`src/rtl/k_sync_fifo_if.sv`:
```
// Handshake and status bundle for k_sync_fifo; the master side is the producer/consumer,
// the slave side is the FIFO itself.
interface k_sync_fifo_if #(
  parameter int unsigned DATA_SIZE = 8,
  parameter int unsigned ADDR_SIZE = 2
);
  logic                 wen;
  logic [DATA_SIZE-1:0] d;
  logic                 ren;
  logic [DATA_SIZE-1:0] q;
  logic                 full;
  logic                 empty;
  logic                 almost_full;
  logic                 almost_empty;
  logic [ADDR_SIZE:0]   count;
  logic                 overflow;
  logic                 underflow;

  modport master (
    output wen, d, ren,
    input  q, full, empty, almost_full, almost_empty, count, overflow, underflow
  );

  modport slave (
    input  wen, d, ren,
    output q, full, empty, almost_full, almost_empty, count, overflow, underflow
  );
endinterface

```
`src/rtl/k_sync_fifo.sv`:
```
// Single-clock first-word-fall-through FIFO with 2^ADDR_SIZE entries, occupancy count,
// registered full/empty/almost flags and one-cycle overflow/underflow pulses.
module k_sync_fifo #(
  parameter int unsigned DATA_SIZE    = 8,
  parameter int unsigned ADDR_SIZE    = 2,
  parameter int unsigned AFULL_LEVEL  = (1 << ADDR_SIZE) - 1,
  parameter int unsigned AEMPTY_LEVEL = 1
) (
  input logic         clk,
  input logic         rst,
  k_sync_fifo_if.slave bus_io
);
  localparam int unsigned Depth = 1 << ADDR_SIZE;
  localparam logic [ADDR_SIZE:0] DepthCnt  = (ADDR_SIZE + 1)'(Depth);
  localparam logic [ADDR_SIZE:0] AfullCnt  = (ADDR_SIZE + 1)'(AFULL_LEVEL);
  localparam logic [ADDR_SIZE:0] AemptyCnt = (ADDR_SIZE + 1)'(AEMPTY_LEVEL);

  logic [DATA_SIZE-1:0] mem_q [Depth];
  logic [ADDR_SIZE-1:0] wptr_q, wptr_d, rptr_q, rptr_d;
  logic [ADDR_SIZE:0]   count_q, count_d;
  logic                 full_q, empty_q, afull_q, aempty_q;
  logic                 overflow_q, underflow_q;
  logic                 wr_ok, rd_ok;

  // A full FIFO still accepts a write when the same cycle frees a slot by reading.
  assign wr_ok = bus_io.wen && (!full_q || bus_io.ren);
  assign rd_ok = bus_io.ren && !empty_q;

  always_comb begin
    wptr_d  = wptr_q;
    rptr_d  = rptr_q;
    count_d = count_q;
    if (wr_ok) wptr_d = wptr_q + 1'b1;
    if (rd_ok) rptr_d = rptr_q + 1'b1;
    if (wr_ok && !rd_ok) count_d = count_q + 1'b1;
    else if (rd_ok && !wr_ok) count_d = count_q - 1'b1;
  end

  always_ff @(posedge clk) begin
    if (rst) begin
      wptr_q      <= '0;
      rptr_q      <= '0;
      count_q     <= '0;
      full_q      <= 1'b0;
      empty_q     <= 1'b1;
      afull_q     <= 1'b0;
      aempty_q    <= 1'b1;
      overflow_q  <= 1'b0;
      underflow_q <= 1'b0;
    end else begin
      wptr_q      <= wptr_d;
      rptr_q      <= rptr_d;
      count_q     <= count_d;
      full_q      <= (count_d == DepthCnt);
      empty_q     <= (count_d == '0);
      afull_q     <= (count_d >= AfullCnt);
      aempty_q    <= (count_d <= AemptyCnt);
      overflow_q  <= bus_io.wen && full_q && !bus_io.ren;
      underflow_q <= bus_io.ren && empty_q;
    end
  end

  // Storage is deliberately not reset; reset only gates the write.
  always_ff @(posedge clk) begin
    if (wr_ok && !rst) mem_q[wptr_q] <= bus_io.d;
  end

  assign bus_io.q            = mem_q[rptr_q];
  assign bus_io.count        = count_q;
  assign bus_io.full         = full_q;
  assign bus_io.empty        = empty_q;
  assign bus_io.almost_full  = afull_q;
  assign bus_io.almost_empty = aempty_q;
  assign bus_io.overflow     = overflow_q;
  assign bus_io.underflow    = underflow_q;
endmodule

```
`src/flat_wrapper.sv`:
```
// flat-port wrapper written by rule: the top's interface ports become plain ports
module k_sync_fifo_flat 
#(
  parameter int unsigned DATA_SIZE    = 8,
  parameter int unsigned ADDR_SIZE    = 2,
  parameter int unsigned AFULL_LEVEL  = (1 << ADDR_SIZE) - 1,
  parameter int unsigned AEMPTY_LEVEL = 1
)
  (clk, rst, bus_io_wen, bus_io_d, bus_io_ren, bus_io_q, bus_io_full, bus_io_empty, bus_io_almost_full, bus_io_almost_empty, bus_io_count, bus_io_overflow, bus_io_underflow);
  k_sync_fifo_if #(.DATA_SIZE(DATA_SIZE), .ADDR_SIZE(ADDR_SIZE)) bus_io_i ();
  input logic clk;
  input logic rst;
  input wire logic [$bits(bus_io_i.wen)-1:0] bus_io_wen;
  input wire logic [$bits(bus_io_i.d)-1:0] bus_io_d;
  input wire logic [$bits(bus_io_i.ren)-1:0] bus_io_ren;
  output wire logic [$bits(bus_io_i.q)-1:0] bus_io_q;
  output wire logic [$bits(bus_io_i.full)-1:0] bus_io_full;
  output wire logic [$bits(bus_io_i.empty)-1:0] bus_io_empty;
  output wire logic [$bits(bus_io_i.almost_full)-1:0] bus_io_almost_full;
  output wire logic [$bits(bus_io_i.almost_empty)-1:0] bus_io_almost_empty;
  output wire logic [$bits(bus_io_i.count)-1:0] bus_io_count;
  output wire logic [$bits(bus_io_i.overflow)-1:0] bus_io_overflow;
  output wire logic [$bits(bus_io_i.underflow)-1:0] bus_io_underflow;
  assign bus_io_i.wen = bus_io_wen;
  assign bus_io_i.d = bus_io_d;
  assign bus_io_i.ren = bus_io_ren;
  assign bus_io_q = bus_io_i.q;
  assign bus_io_full = bus_io_i.full;
  assign bus_io_empty = bus_io_i.empty;
  assign bus_io_almost_full = bus_io_i.almost_full;
  assign bus_io_almost_empty = bus_io_i.almost_empty;
  assign bus_io_count = bus_io_i.count;
  assign bus_io_overflow = bus_io_i.overflow;
  assign bus_io_underflow = bus_io_i.underflow;
  k_sync_fifo #(.DATA_SIZE(DATA_SIZE), .ADDR_SIZE(ADDR_SIZE), .AFULL_LEVEL(AFULL_LEVEL), .AEMPTY_LEVEL(AEMPTY_LEVEL)) u_core (.clk(clk), .rst(rst), .bus_io(bus_io_i));
endmodule
```
`config.mk`:
```
export PLATFORM = asap7
export DESIGN_NAME = k_sync_fifo_flat
export DESIGN_NICKNAME = d
export VERILOG_FILES = /design/src/rtl/k_sync_fifo_if.sv /design/src/rtl/k_sync_fifo.sv /design/src/flat_wrapper.sv
export SDC_FILE = /design/constraint.sdc
export NUM_CORES = 1
export LEC_CHECK = 0
export BUFFER_PORTS_ARGS = -buffer_cell BUFx4_ASAP7_75t_R
export CAP_MARGIN = 20
export CELL_PAD_IN_SITES_DETAIL_PLACEMENT = 1
export CELL_PAD_IN_SITES_GLOBAL_PLACEMENT = 1
export CORE_UTILIZATION = 46
export CORNER = WC
export DETAILED_ROUTE_END_ITERATION = 10
export GPL_TIMING_DRIVEN = 0
export PLACE_DENSITY = 0.87
export REMOVE_ABC_BUFFERS = 1
export SYNTH_ARGS = -nofsm -noshare
export SYNTH_HDL_FRONTEND = slang
export SYNTH_SLANG_ARGS = --single-unit
export TNS_END_PERCENT = 5
```
`constraint.sdc`:
```
# times in ps, capacitances in fF
create_clock -name clk -period 380 [get_ports clk]
set_input_delay 76 -clock clk [delete_from_list [all_inputs] [get_ports clk]]
set_output_delay 76 -clock clk [all_outputs]
set_load 1 [all_outputs]
```
[Word level (Yosys, flattened, before mapping)]
Memories as Yosys holds them, arrays and structs flattened. A register that Yosys moved wholly into a read port is not among the register bits.
Index checks and enable logic that the tools add are counted.
Cells by class
  magnitude comparators: 2
  add/sub/neg operators: 4
  reductions and logical operators: 16
  equal/unequal tests: 1
  mux-type cells: 6
Operators by type and width (number)
  logical AND 1 bit: 8
  zero test 1 bit: 6
  2-to-1 mux 3 bit: 2
  adder 2 x 1 -> 2 bit (second input constant): 2
  2-to-1 mux 2 bit: 2
  adder 3 x 1 -> 3 bit (second input constant): 1
  equality test 3 bit (second input constant): 1
  greater-or-equal comparator 3 x 2 -> 1 bit (second input constant): 1
  <= comparator 3 x 1 -> 1 bit (second input constant): 1
  zero test 3 bit: 1
  subtractor 3 x 1 -> 3 bit (second input constant): 1
  2-to-1 mux 1 bit: 2
  logical OR 1 bit: 1
Word-level totals
  memories: 1
  output and inout bits: 17
  memory bits (writable): 32
  register bits after elaboration: 13
  logic and storage cells: 39
Memory list
  u_core.mem_q: depth 4, bits a word 8, read ports 1, clocked after Yosys merged registers in 1, write ports 1, line k_sync_fifo.sv:18  | logic [DATA_SIZE-1:0] mem_q [Depth];

[Logic depth before layout (Yosys ltp)]
Gate-level depths: netlist (run 1).
  word-level depth: 8
  depth in mapped cells: 6
  depth with buffers taken out: 4

[Least setup slack after synthesis (run 1)]
OpenSTA, ideal clock, no wires.
  path kind: register to register
  from: reg u_core.full_q, in the netlist u_core.bus_io.full
  to: mem u_core.mem_q[2][5]
  buffers on the path: 2
  arrival time: 323.1 ps
  data required time: 351.8 ps
  clock period less this slack: 351.3 ps
  setup slack: 28.7 ps
  cell stages (with the launch flop): 7
  cells stage by stage: DFFHQNx1 NOR2x2 OR5x1 BUFx6f BUFx12f NAND2x1 OA21x2
Between the ends
  longest elaborated chain between the ends: 6
Ends and longest elaborated chain
  start, declared: line k_sync_fifo.sv:21  | logic full_q, empty_q, afull_q, aempty_q;
  start signal, assigned: line k_sync_fifo.sv:54  | full_q <= (count_d == DepthCnt);
  zero test 1 bit: line k_sync_fifo.sv:26  | assign wr_ok = bus_io.wen && (!full_q || bus_io.ren);
  logical OR 1 bit: line k_sync_fifo.sv:26
  logical AND 1 bit: line k_sync_fifo.sv:26
  logical AND 1 bit: line k_sync_fifo.sv:65  | if (wr_ok && !rst) mem_q[wptr_q] <= bus_io.d;
  2-to-1 mux 1 bit: line k_sync_fifo.sv:65
  2-to-1 mux 1 bit (not written as such): line k_sync_fifo.sv:65
  end, declared: line k_sync_fifo.sv:18
Every way passes these cells.

==> results of run 1 <==
==> routing by layer <==
metal | global-route usage | vias up | wire (um)
M1 | - | 890 | -
M6 | 0 | 0 | 0
M3 | 0.136 | 58 | 280
M7 | 0 | - | 0
M5 | 0.0222 | 0 | 17
M4 | 0.0213 | 18 | 31
M2 | 0.130 | 1139 | 225
==> layout make-up <==
type                    count  area, um2  share of cell area
repair buffers             31       3.47              0.0930
inverters                  30       1.39              0.0371
multi-input cells         163       15.8               0.425
well taps                  62       1.81              0.0485
clock buffers               8       1.04              0.0278
flip-flops and latches     47       13.8               0.369
==> worst paths after layout <==
kind	endpoint	depth (start not counted)	from	slack, ps
max	bus_io_q[2]	5	flop	-75
min	u_core.wptr_q[1]$_SDFFE_PP0P_	2	rst	26
max reg2reg	u_core.mem_q[3][1]$_DFFE_PP_	4	u_core.bus_io.full$_SDFF_PP0_	-5
min reg2reg	u_core.mem_q[0][6]$_DFFE_PP_	2	u_core.mem_q[0][6]$_DFFE_PP_	97
==> state kept, by name (all words and copies together), names as in the netlist, 2 cells and up, named ones only <==
| signal | count |
|---|---|
| u_core.wptr_q | 2 |
| u_core.mem_q | 32 |
| u_core.bus_io.count | 3 |
| u_core.rptr_q | 2 |
==> critical path, delay by kind of cell (launching register included) <==
family | cells | cell delay (ps)
compound gates | 2 | 88
buf+inv | 2 | 85
flops | 1 | 110
simple gates | 1 | 13
==> layout by cell type, fill, tap and decap left out, drive strengths merged <==
cell / count
AO21: 20
AO221: 1
XNOR2: 2
OAI21: 1
DFFHQN: 47
AO32: 2
AND3: 8
OA211: 9
AND4: 4
OR3: 1
NOR2: 14
OA21: 38
OR4: 4
OR2: 1
OR5: 4
BUF: 39
AND2: 5
NAND2: 47
AOI21: 2
INV: 30
==> through the flow <==
stage | util | instance area (um2) | instances | hold WS, ps | total power [mW]
6_report | 0.526 | 37.3 | 341 | 25.6 | 0.354
5_1_grt | 0.526 | 37.3 | 341 | 19.7 | 0.365
4_1_cts | 0.524 | 37.1 | 341 | 23.5 | 0.355
3_5_place_dp | 0.504 | 35.8 | 331 | 97.4 | 0.282
3_3_place_gp | 0.501 | 35.5 | 330 | 97.7 | 0.280
2_1_floorplan | - | 30.9 | 240 | 70.8 | 0.257
==> where the power goes <==
group          switching (mW)  leakage (nW)  internal [mW]
Sequential             0.0203           149          0.158
Combinational          0.0363           287         0.0640
Clock                  0.0364          18.4         0.0387
Total                  0.0931           454          0.261
==> cell families (layout without fill, tap and decap cells) <==
| family | Yosys count | after routing | share of synthesized area |
|---|---|---|---|
| buffers and inverters | 47 | 69 | 0.114 |
| flip-flops | 47 | 47 | 0.412 |
| AND/OR/NAND/NOR | 88 | 88 | 0.242 |
| XOR/XNOR | 2 | 2 | 0.00964 |
| AO/OA/AOI/OAI | 73 | 73 | 0.223 |
==> repair_timing <==
action                                  in CTS  in global routing
setup buffers                                2                  0
resized for setup                           11                  5
pin swaps                                    5                  2
endpoints found under the setup margin      41                 43
==> run_summary.xml, run 1 <==
<?xml version="1.0" encoding="UTF-8"?>
<metrics>
  <group name="run_status">
    <metric name="run_status" unit="">finished, violations left</metric>
    <metric name="violations" unit="">setup timing</metric>
  </group>
  <group name="cts">
    <metric name="cts-htree-levels" unit="">2</metric>
    <metric name="clock_tree.buffer_depth" unit="">2</metric>
    <metric name="insertion_delay_to_the_later_sink_of_the_worst_skew_pair" unit="ps">83</metric>
    <metric name="cts-buffers-inserted" unit="">5</metric>
    <metric name="cts_tree" unit="">built</metric>
    <metric name="clock_sink_count" unit="">47</metric>
    <metric name="clock_transition_at_the_registers_of_the_reported_paths" unit="ps">66</metric>
    <metric name="ctsHoldBuffers" unit="">0</metric>
    <metric name="clock-root-buffer" unit="">BUFx2</metric>
  </group>
  <group name="critical_path">
    <metric name="max_stage_delay" unit="ps">110</metric>
    <metric name="timing.setup.critical_path_class" unit="">reg -&gt; out</metric>
    <metric name="path_cells" unit="">BUFx16f -&gt; NAND2x1 -&gt; OA211x2 -&gt; AO21x1 -&gt; BUFx4</metric>
    <metric name="critical_path_peak_fanout" unit="">19</metric>
    <metric name="timing.critical_path.arrival" unit="ps">379</metric>
    <metric name="end_kind" unit="">output port</metric>
    <metric name="worst_ep_required_time" unit="ps">304</metric>
    <metric name="start_kind" unit="">flop</metric>
    <metric name="critPathSlowestCell" unit="">DFFHQNx2</metric>
  </group>
  <group name="run">
    <metric name="maxCapViolations" unit="">0</metric>
  </group>
  <group name="finish">
    <metric name="antennaDiodeCount" unit="">0</metric>
    <metric name="area_delta_synth_final" unit="%">12.0</metric>
    <metric name="layout.nets" unit="">290</metric>
    <metric name="n_fill_cell" unit="">510</metric>
    <metric name="final_layout_size_suffix_gt1_frac" unit="">0.391</metric>
  </group>
  <group name="synth">
    <metric name="syn-cell-area" unit="um2">33.3</metric>
    <metric name="synth_top_cells_by_area" unit="">DFFHQNx1, NAND2x1, OA21x2</metric>
    <metric name="number_of_storage_elements_in_the_synthesis_netlist" unit="">47</metric>
    <metric name="yosysWarningCount" unit="">1</metric>
    <metric name="synth.lib_cells_used.distinct" unit="">28</metric>
    <metric name="synth_top_cell_area_share" unit="">0.412</metric>
    <metric name="synth_async_sr_flop_share" unit="">0</metric>
    <metric name="synthFlopType" unit="">DFFHQNx1</metric>
    <metric name="synthTopCellsByCount" unit="">DFFHQNx1, NAND2x1, OA21x2</metric>
    <metric name="synth.yosys.seq_area_share" unit="">0.412</metric>
    <metric name="synth.avg_cell_area" unit="um2">0.130</metric>
    <metric name="syn_inst" unit="">257</metric>
    <metric name="synthDominantAreaCellType" unit="">DFFHQNx1</metric>
  </group>
  <group name="grt">
    <metric name="grt_util_all_layers" unit="">0.0639</metric>
    <metric name="pin_count_of_the_biggest_net_entering_global_routing" unit="">20</metric>
    <metric name="grt_overflow" unit="">0</metric>
    <metric name="first_global_vias" unit="">2142</metric>
    <metric name="grt_pass1_wl" unit="um">935</metric>
  </group>
  <group name="timing">
    <metric name="worst_max_slew_pin_slew" unit="ps">121</metric>
    <metric name="finalSetupViolations" unit="">22</metric>
    <metric name="setup_total_negative_slack" unit="ps">-596</metric>
    <metric name="max_slew_margin" unit="">0.622</metric>
    <metric name="timing_max_transition_violations_final" unit="">0</metric>
    <metric name="min_period" unit="ps">455</metric>
    <metric name="final.setup.worst_slack" unit="ps">-74.7</metric>
    <metric name="hold_viol" unit="">0</metric>
    <metric name="final.period_utilization" unit="">1.20</metric>
    <metric name="rsz0062_at_grt" unit="">yes</metric>
    <metric name="max_clock_freq" unit="GHz">2.20</metric>
    <metric name="finClkSkew" unit="ps">8.43</metric>
  </group>
  <group name="drt">
    <metric name="routed-via-count" unit="">2105</metric>
    <metric name="drcViolationCount" unit="">0</metric>
    <metric name="detail_route.vias_per_cell" unit="">6.17</metric>
    <metric name="drtAntennaViolNets" unit="">0</metric>
    <metric name="post_drt_wl_per_cell" unit="um">1.63</metric>
    <metric name="drt-total-wl" unit="um">555</metric>
    <metric name="drt-initial-drc-count" unit="">48</metric>
    <metric name="dr.pass1.iters" unit="">3</metric>
  </group>
  <group name="hold_path">
    <metric name="min_path_type" unit="">in -&gt; reg</metric>
  </group>
  <group name="floorplan">
    <metric name="floorplan.initialDensity" unit="">0.469</metric>
    <metric name="core" unit="um2">71.0</metric>
    <metric name="die_height" unit="um">10.5</metric>
    <metric name="die_w" unit="um">10.5</metric>
    <metric name="ioPinCount" unit="">29</metric>
    <metric name="placement_rows" unit="">31</metric>
    <metric name="die_area" unit="um2">110</metric>
  </group>
  <group name="placement">
    <metric name="dp_hpwl" unit="um">389</metric>
    <metric name="port_buffers" unit="">28</metric>
    <metric name="place_congestion" unit="">0.522</metric>
    <metric name="preCtsSetupSlack" unit="ps">-45.5</metric>
  </group>
  <group name="pwr">
    <metric name="maximum_resistive_drop_on_vdd" unit="mV">2.36</metric>
    <metric name="p_leak" unit="nW">454</metric>
    <metric name="power_density" unit="mW/mm2">9500</metric>
  </group>
</metrics>
Power figures use the tool's default switching activity.
==> inputs of run 2 (changes only) <==
--- a/config.mk
+++ b/config.mk
@@ -5,10 +5,11 @@
 export SDC_FILE = /design/constraint.sdc
 export NUM_CORES = 1
 export LEC_CHECK = 0
-export BUFFER_PORTS_ARGS = -buffer_cell BUFx4_ASAP7_75t_R
+export BUFFER_PORTS_ARGS = -buffer_cell BUFx2_ASAP7_75t_R
 export CAP_MARGIN = 20
 export CELL_PAD_IN_SITES_DETAIL_PLACEMENT = 1
 export CELL_PAD_IN_SITES_GLOBAL_PLACEMENT = 1
+export CORE_MARGIN = 1
 export CORE_UTILIZATION = 46
 export CORNER = WC
 export DETAILED_ROUTE_END_ITERATION = 10
==> constraint.sdc (replaced) <==
# times in ps, capacitances in fF
create_clock -name clk -period 380 [get_ports clk]
set_input_delay 95 -clock clk [delete_from_list [all_inputs] [get_ports clk]]
set_output_delay 95 -clock clk [all_outputs]
set_load 1 [all_outputs]
==> run_summary.xml, run 2 (same netlist as run 1, synthesis figures left out) <==
<?xml version="1.0" encoding="UTF-8"?>
<metrics>
  <group name="floorplan">
    <metric name="die_height" unit="um">10.5</metric>
    <metric name="ioPinCount" unit="">29</metric>
    <metric name="floorplan.initialDensity" unit="">0.469</metric>
    <metric name="placement_rows" unit="">31</metric>
    <metric name="core" unit="um2">71.0</metric>
    <metric name="die_w" unit="um">10.5</metric>
    <metric name="die_area" unit="um2">110</metric>
  </group>
  <group name="timing">
    <metric name="setup_total_negative_slack" unit="ps">-667</metric>
    <metric name="final.period_utilization" unit="">1.23</metric>
    <metric name="max_clock_freq" unit="GHz">2.14</metric>
    <metric name="min_period" unit="ps">467</metric>
    <metric name="finClkSkew" unit="ps">8.32</metric>
    <metric name="rsz0062_at_grt" unit="">yes</metric>
    <metric name="finalSetupViolations" unit="">10</metric>
    <metric name="final.setup.worst_slack" unit="ps">-87.0</metric>
    <metric name="hold_viol" unit="">0</metric>
    <metric name="timing_max_transition_violations_final" unit="">0</metric>
    <metric name="worst_max_slew_pin_slew" unit="ps">122</metric>
    <metric name="max_slew_margin" unit="">0.618</metric>
    <metric name="hold_slack" unit="ps">45.8</metric>
  </group>
  <group name="pwr">
    <metric name="power_density" unit="mW/mm2">8940</metric>
    <metric name="maximum_resistive_drop_on_vdd" unit="mV">2.54</metric>
    <metric name="p_leak" unit="nW">423</metric>
    <metric name="power.total" unit="mW">0.323</metric>
  </group>
  <group name="cts">
    <metric name="clock_tree.buffer_depth" unit="">2</metric>
    <metric name="insertion_delay_to_the_later_sink_of_the_worst_skew_pair" unit="ps">81</metric>
    <metric name="cts-htree-levels" unit="">2</metric>
    <metric name="clock_sink_count" unit="">47</metric>
    <metric name="ctsHoldBuffers" unit="">0</metric>
    <metric name="clock_transition_at_the_registers_of_the_reported_paths" unit="ps">63</metric>
    <metric name="clock-root-buffer" unit="">BUFx2</metric>
    <metric name="cts-buffers-inserted" unit="">5</metric>
    <metric name="cts_tree" unit="">built</metric>
  </group>
  <group name="placement">
    <metric name="place_congestion" unit="">0.522</metric>
    <metric name="post-place-cells" unit="">331</metric>
    <metric name="preCtsSetupSlack" unit="ps">-57.4</metric>
    <metric name="port_buffers" unit="">28</metric>
    <metric name="dp_hpwl" unit="um">383</metric>
    <metric name="placed_cell_area" unit="um2">34.9</metric>
  </group>
  <group name="grt">
    <metric name="pin_count_of_the_biggest_net_entering_global_routing" unit="">17</metric>
    <metric name="first_global_vias" unit="">2150</metric>
    <metric name="grt_overflow" unit="">0</metric>
    <metric name="grt_pass1_wl" unit="um">946</metric>
    <metric name="grt_util_all_layers" unit="">0.0653</metric>
  </group>
  <group name="drt">
    <metric name="drtAntennaViolNets" unit="">0</metric>
    <metric name="routed-via-count" unit="">2172</metric>
    <metric name="drcViolationCount" unit="">0</metric>
    <metric name="drt-total-wl" unit="um">570</metric>
    <metric name="dr.pass1.iters" unit="">3</metric>
    <metric name="post_drt_wl_per_cell" unit="um">1.67</metric>
    <metric name="drt-initial-drc-count" unit="">58</metric>
    <metric name="detail_route.vias_per_cell" unit="">6.35</metric>
  </group>
  <group name="critical_path">
    <metric name="start_kind" unit="">flop</metric>
    <metric name="timing.setup.critical_path_class" unit="">reg -&gt; out</metric>
    <metric name="r2r-end" unit="">u_core.mem_q[3][4]$_DFFE_PP_</metric>
    <metric name="r2r_start" unit="">u_core.bus_io.full$_SDFF_PP0_</metric>
    <metric name="end_kind" unit="">output port</metric>
    <metric name="critical_path_peak_fanout" unit="">13</metric>
    <metric name="timing.critical_path.arrival" unit="ps">372</metric>
    <metric name="reg2regPathDepth" unit="">4</metric>
    <metric name="worst_ep_required_time" unit="ps">285</metric>
    <metric name="setup_slack_reg_to_reg" unit="ps">-2</metric>
  </group>
  <group name="finish">
    <metric name="antennaDiodeCount" unit="">0</metric>
    <metric name="area_delta_synth_final" unit="%">8.45</metric>
    <metric name="final_layout_size_suffix_gt1_frac" unit="">0.396</metric>
    <metric name="largest_register_ffs" unit="">32</metric>
    <metric name="stdcell_area" unit="um2">36.1</metric>
    <metric name="multi_input_area" unit="um2">15.8</metric>
    <metric name="n_fill_cell" unit="">506</metric>
    <metric name="largest_reg_by_ff_count" unit="">u_core.mem_q</metric>
    <metric name="layout.cells.non_filler" unit="">342</metric>
    <metric name="mostFrequentLayoutCell" unit="">NAND2x1</metric>
    <metric name="final-seq-area" unit="um2">13.8</metric>
    <metric name="mostFrequentLayoutCells" unit="">NAND2x1, DFFHQNx1, OA21x2, BUFx2, INVx1</metric>
    <metric name="layout.nets" unit="">292</metric>
    <metric name="finish.utilization" unit="">0.509</metric>
  </group>
  <group name="hold_path">
    <metric name="timing.hold.worst_path_depth" unit="">2</metric>
    <metric name="min_path_type" unit="">in -&gt; reg</metric>
    <metric name="holdPathEnd" unit="">u_core.mem_q[1][7]$_DFFE_PP_</metric>
    <metric name="min-delay-start" unit="">bus_io_d[7]</metric>
  </group>
  <group name="run">
    <metric name="maxCapViolations" unit="">0</metric>
  </group>
  <group name="run_status">
    <metric name="run_status" unit="">finished, violations left</metric>
    <metric name="violations" unit="">setup timing</metric>
  </group>
</metrics>
[run 2: worst max-delay path, stage by stage (launching register included)]
cell and delay (ps):
DFFHQNx2 110, BUFx6f 44, NAND2x1 17, OA211x2 53
AO21x1 36, BUFx3 28
[run 2: final cells by class]
| cell class | count | share of cell area |
|---|---|---|
| clock buffers | 6 | 0.0121 |
| clock inverters | 1 | 0.00202 |
| flip-flops and latches | 47 | 0.381 |
| repair buffers | 33 | 0.0767 |
| well taps | 62 | 0.0501 |
| multi-input cells | 163 | 0.439 |
| inverters | 30 | 0.0392 |
[run 2: report_power, final]
group	internal, mW	leakage (nW)	total [mW]	switching [mW]
combinational	0.0599	267	0.0966	0.0364
sequential	0.158	149	0.179	0.0205
clock	0.0135	6.72	0.0476	0.0341
[run 2: timing repair]
item                                    CTS  global route
endpoints found under the hold margin     0             0
endpoints found under the setup margin   43            43
setup buffers                             4             0
gates resized for setup                  17             4
pin swaps                                 5             0
[run 2: worst max-delay path by stage]
stage,to,cells past startpoint
6_report,bus_io_q[2],5
2_1_floorplan,bus_io_q[0],3
3_3_place_gp,bus_io_q[2],4
5_1_grt,bus_io_q[2],5
3_5_place_dp,bus_io_q[7],5
4_1_cts,bus_io_q[7],5
[run 2: routing by layer]
metal  global-route usage  part of all wire  wire [um]  vias to the layer above
M1                      -                 -          -                      893
M5                 0.0233             0.033         19                        0
M6                      0                 0          0                        0
M4                 0.0173             0.056         32                       20
M3                  0.133              0.50        284                       78
M7                      0                 0          0                        -
M2                  0.144              0.41        233                     1181
==> inputs of run 3 (changes only) <==
--- a/config.mk
+++ b/config.mk
@@ -10,11 +10,13 @@
 export CELL_PAD_IN_SITES_DETAIL_PLACEMENT = 1
 export CELL_PAD_IN_SITES_GLOBAL_PLACEMENT = 1
 export CORE_MARGIN = 1
-export CORE_UTILIZATION = 46
+export CORE_UTILIZATION = 48
 export CORNER = WC
+export CTS_BUF_LIST = BUFx8_ASAP7_75t_R
+export CTS_CLUSTER_SIZE = 8
 export DETAILED_ROUTE_END_ITERATION = 10
 export GPL_TIMING_DRIVEN = 0
-export PLACE_DENSITY = 0.87
+export PLACE_DENSITY = 0.9
 export REMOVE_ABC_BUFFERS = 1
 export SYNTH_ARGS = -nofsm -noshare
 export SYNTH_HDL_FRONTEND = slang
==> run_summary.xml, run 3 (same netlist as run 1, synthesis figures left out) <==
<?xml version="1.0" encoding="UTF-8"?>
<metrics>
  <group name="run_status">
    <metric name="run_status" unit="">finished, violations left</metric>
    <metric name="violations" unit="">setup timing</metric>
  </group>
  <group name="timing">
    <metric name="final.setup.worst_slack" unit="ps">-60.4</metric>
    <metric name="final.period_utilization" unit="">1.16</metric>
    <metric name="max_slew_margin" unit="">0.627</metric>
    <metric name="finClkSkew" unit="ps">3.58</metric>
    <metric name="timing_max_transition_violations_final" unit="">0</metric>
    <metric name="worst_max_slew_pin_slew" unit="ps">119</metric>
    <metric name="finalSetupViolations" unit="">8</metric>
    <metric name="rsz0062_at_grt" unit="">yes</metric>
    <metric name="min_period" unit="ps">440</metric>
    <metric name="max_clock_freq" unit="GHz">2.27</metric>
    <metric name="hold_viol" unit="">0</metric>
  </group>
  <group name="drt">
    <metric name="drt-initial-drc-count" unit="">39</metric>
    <metric name="routed-via-count" unit="">2150</metric>
    <metric name="drtAntennaViolNets" unit="">0</metric>
    <metric name="post_drt_wl_per_cell" unit="um">1.59</metric>
    <metric name="dr.pass1.iters" unit="">2</metric>
    <metric name="detail_route.vias_per_cell" unit="">6.34</metric>
    <metric name="drcViolationCount" unit="">0</metric>
    <metric name="drt-total-wl" unit="um">540</metric>
  </group>
  <group name="pwr">
    <metric name="switching_share" unit="">0.272</metric>
    <metric name="maximum_resistive_drop_on_vdd" unit="mV">2.83</metric>
    <metric name="power.total" unit="mW">0.351</metric>
    <metric name="internal_power" unit="mW">0.255</metric>
    <metric name="pwr-share-comb" unit="">0.269</metric>
    <metric name="share_seq_of_total_power" unit="">0.511</metric>
    <metric name="total_switching_power" unit="mW">0.0952</metric>
    <metric name="p_leak" unit="nW">425</metric>
    <metric name="power_density" unit="mW/mm2">9650</metric>
    <metric name="p_clk_frac" unit="">0.220</metric>
  </group>
  <group name="cts">
    <metric name="clock-root-buffer" unit="">BUFx8</metric>
    <metric name="clock_tree.buffer_depth" unit="">2</metric>
    <metric name="cts_tree" unit="">built</metric>
    <metric name="cts-buffers-inserted" unit="">5</metric>
    <metric name="cts-htree-levels" unit="">2</metric>
    <metric name="ctsHoldBuffers" unit="">0</metric>
    <metric name="clock_transition_at_the_registers_of_the_reported_paths" unit="ps">27</metric>
    <metric name="clock_sink_count" unit="">47</metric>
    <metric name="insertion_delay_to_the_later_sink_of_the_worst_skew_pair" unit="ps">69</metric>
  </group>
  <group name="finish">
    <metric name="largest_register_ffs" unit="">32</metric>
    <metric name="stdcell_area" unit="um2">36.3</metric>
    <metric name="finish.utilization" unit="">0.543</metric>
    <metric name="largest_reg_by_ff_count" unit="">u_core.mem_q</metric>
    <metric name="mostFrequentLayoutCell" unit="">NAND2x1</metric>
    <metric name="antennaDiodeCount" unit="">0</metric>
    <metric name="mostFrequentLayoutCells" unit="">NAND2x1, DFFHQNx1, OA21x2, BUFx2, INVx1</metric>
    <metric name="n_fill_cell" unit="">483</metric>
    <metric name="layout.nets" unit="">290</metric>
    <metric name="final_layout_size_suffix_gt1_frac" unit="">0.391</metric>
    <metric name="area_delta_synth_final" unit="%">9.16</metric>
  </group>
  <group name="grt">
    <metric name="pin_count_of_the_biggest_net_entering_global_routing" unit="">19</metric>
    <metric name="first_global_vias" unit="">2174</metric>
    <metric name="grt_overflow" unit="">0</metric>
    <metric name="grt_pass1_wl" unit="um">943</metric>
    <metric name="grt_util_all_layers" unit="">0.0661</metric>
  </group>
  <group name="floorplan">
    <metric name="placement_rows" unit="">30</metric>
    <metric name="floorplan.initialDensity" unit="">0.497</metric>
    <metric name="die_area" unit="um2">107</metric>
    <metric name="ioPinCount" unit="">29</metric>
    <metric name="core" unit="um2">66.9</metric>
    <metric name="die_w" unit="um">10.3</metric>
    <metric name="die_height" unit="um">10.3</metric>
  </group>
  <group name="hold_path">
    <metric name="min_path_type" unit="">in -&gt; reg</metric>
  </group>
  <group name="placement">
    <metric name="dp_hpwl" unit="um">384</metric>
    <metric name="placed_cell_area" unit="um2">34.9</metric>
    <metric name="port_buffers" unit="">28</metric>
    <metric name="place_congestion" unit="">0.520</metric>
  </group>
  <group name="critical_path">
    <metric name="r2r_start" unit="">u_core.bus_io.full$_SDFF_PP0_</metric>
    <metric name="setup_slack_reg_to_reg" unit="ps">8</metric>
    <metric name="reg2regPathDepth" unit="">4</metric>
    <metric name="r2r-end" unit="">u_core.mem_q[0][1]$_DFFE_PP_</metric>
    <metric name="worstSetupEndpoint" unit="">bus_io_q[6]</metric>
    <metric name="timing.critical_path.arrival" unit="ps">345</metric>
    <metric name="critical_path_peak_fanout" unit="">18</metric>
    <metric name="start_kind" unit="">flop</metric>
    <metric name="worst_ep_required_time" unit="ps">285</metric>
    <metric name="end_kind" unit="">output port</metric>
    <metric name="timing.setup.critical_path_class" unit="">reg -&gt; out</metric>
  </group>
  <group name="run">
    <metric name="maxCapViolations" unit="">0</metric>
  </group>
</metrics>
-- run 3: changes by cell type in the layout (fill, tap and decap cells not counted), sizes merged --
| cell | delta |
|---|---|
| INV | +2 |
| BUF | -3 |
-- run 3: worst min-delay path by stage --
stage | from | endpoint | cells past startpoint
6_report | bus_io_d[3] | u_core.mem_q[2][3]$_DFFE_PP_ | 2
5_1_grt | bus_io_wen | u_core.bus_io.overflow$_SDFF_PP0_ | 2
3_3_place_gp | u_core.mem_q[3][1]$_DFFE_PP_ | u_core.mem_q[3][1]$_DFFE_PP_ | 2
4_1_cts | bus_io_wen | u_core.bus_io.overflow$_SDFF_PP0_ | 2
3_5_place_dp | u_core.mem_q[0][0]$_DFFE_PP_ | u_core.mem_q[0][0]$_DFFE_PP_ | 2
2_1_floorplan | rst | u_core.wptr_q[1]$_SDFFE_PP0P_ | 1
-- run 3: layout make-up --
class / count / area [um2] / share of cell area
Clock buffer: 5 / 0.875 / 0.0241
Inverter: 30 / 1.39 / 0.0381
Timing Repair Buffer: 31 / 2.51 / 0.0690
Sequential cell: 47 / 13.7 / 0.378
Clock inverter: 3 / 0.233 / 0.00642
Tap cell: 60 / 1.75 / 0.0482
Multi-Input combinational cell: 163 / 15.8 / 0.436
-- run 3: worst max-delay path: stages (launching register included) --
cell and delay [ps]:
DFFHQNx2 102, BUFx12 56, OA211x2 52, AO21x1 34
BUFx2 30
-- run 3: power groups by stage --
stage                     sequential (mW)  combinational [mW]  clock, mW
after global placement              0.184              0.0908          0
after detailed placement            0.184              0.0930          0
after global routing                0.181              0.0999     0.0813
final                               0.179              0.0944     0.0770
after CTS                           0.179              0.0952     0.0779
after floorplan                     0.182              0.0752          0
-- run 3: timing repair --
item | 4_1_cts | 5_1_grt
endpoints found under the setup margin | 40 | 41
pin swaps | 1 | 6
hold endpoints to repair | 0 | 0
setup buffers | 2 | 0
gates resized for setup | 9 | 1
-- run 3: layer usage --
layer / up-vias / track usage / routed length, um
M7: - / 0 / 0
M6: 0 / 0 / 0
M5: 0 / 0.0214 / 16
M4: 20 / 0.0198 / 23
M3: 72 / 0.139 / 275
M2: 1168 / 0.138 / 225
M1: 890 / - / -
-- run 3: per-stage QoR --
| step | setup WS, ps | TNS (ps) | std cells | hold WS (ps) |
|---|---|---|---|---|
| global placement | -131 | -2531 | 328 | 97.4 |
| floorplan | -68.7 | -546 | 240 | 89.8 |
| finish | -60.4 | -456 | 339 | 66.8 |
| CTS | -59.6 | -455 | 339 | 66.1 |
| global route | -70.0 | -574 | 339 | 66.2 |
| detailed placement | -57.2 | -2089 | 329 | 97.5 |
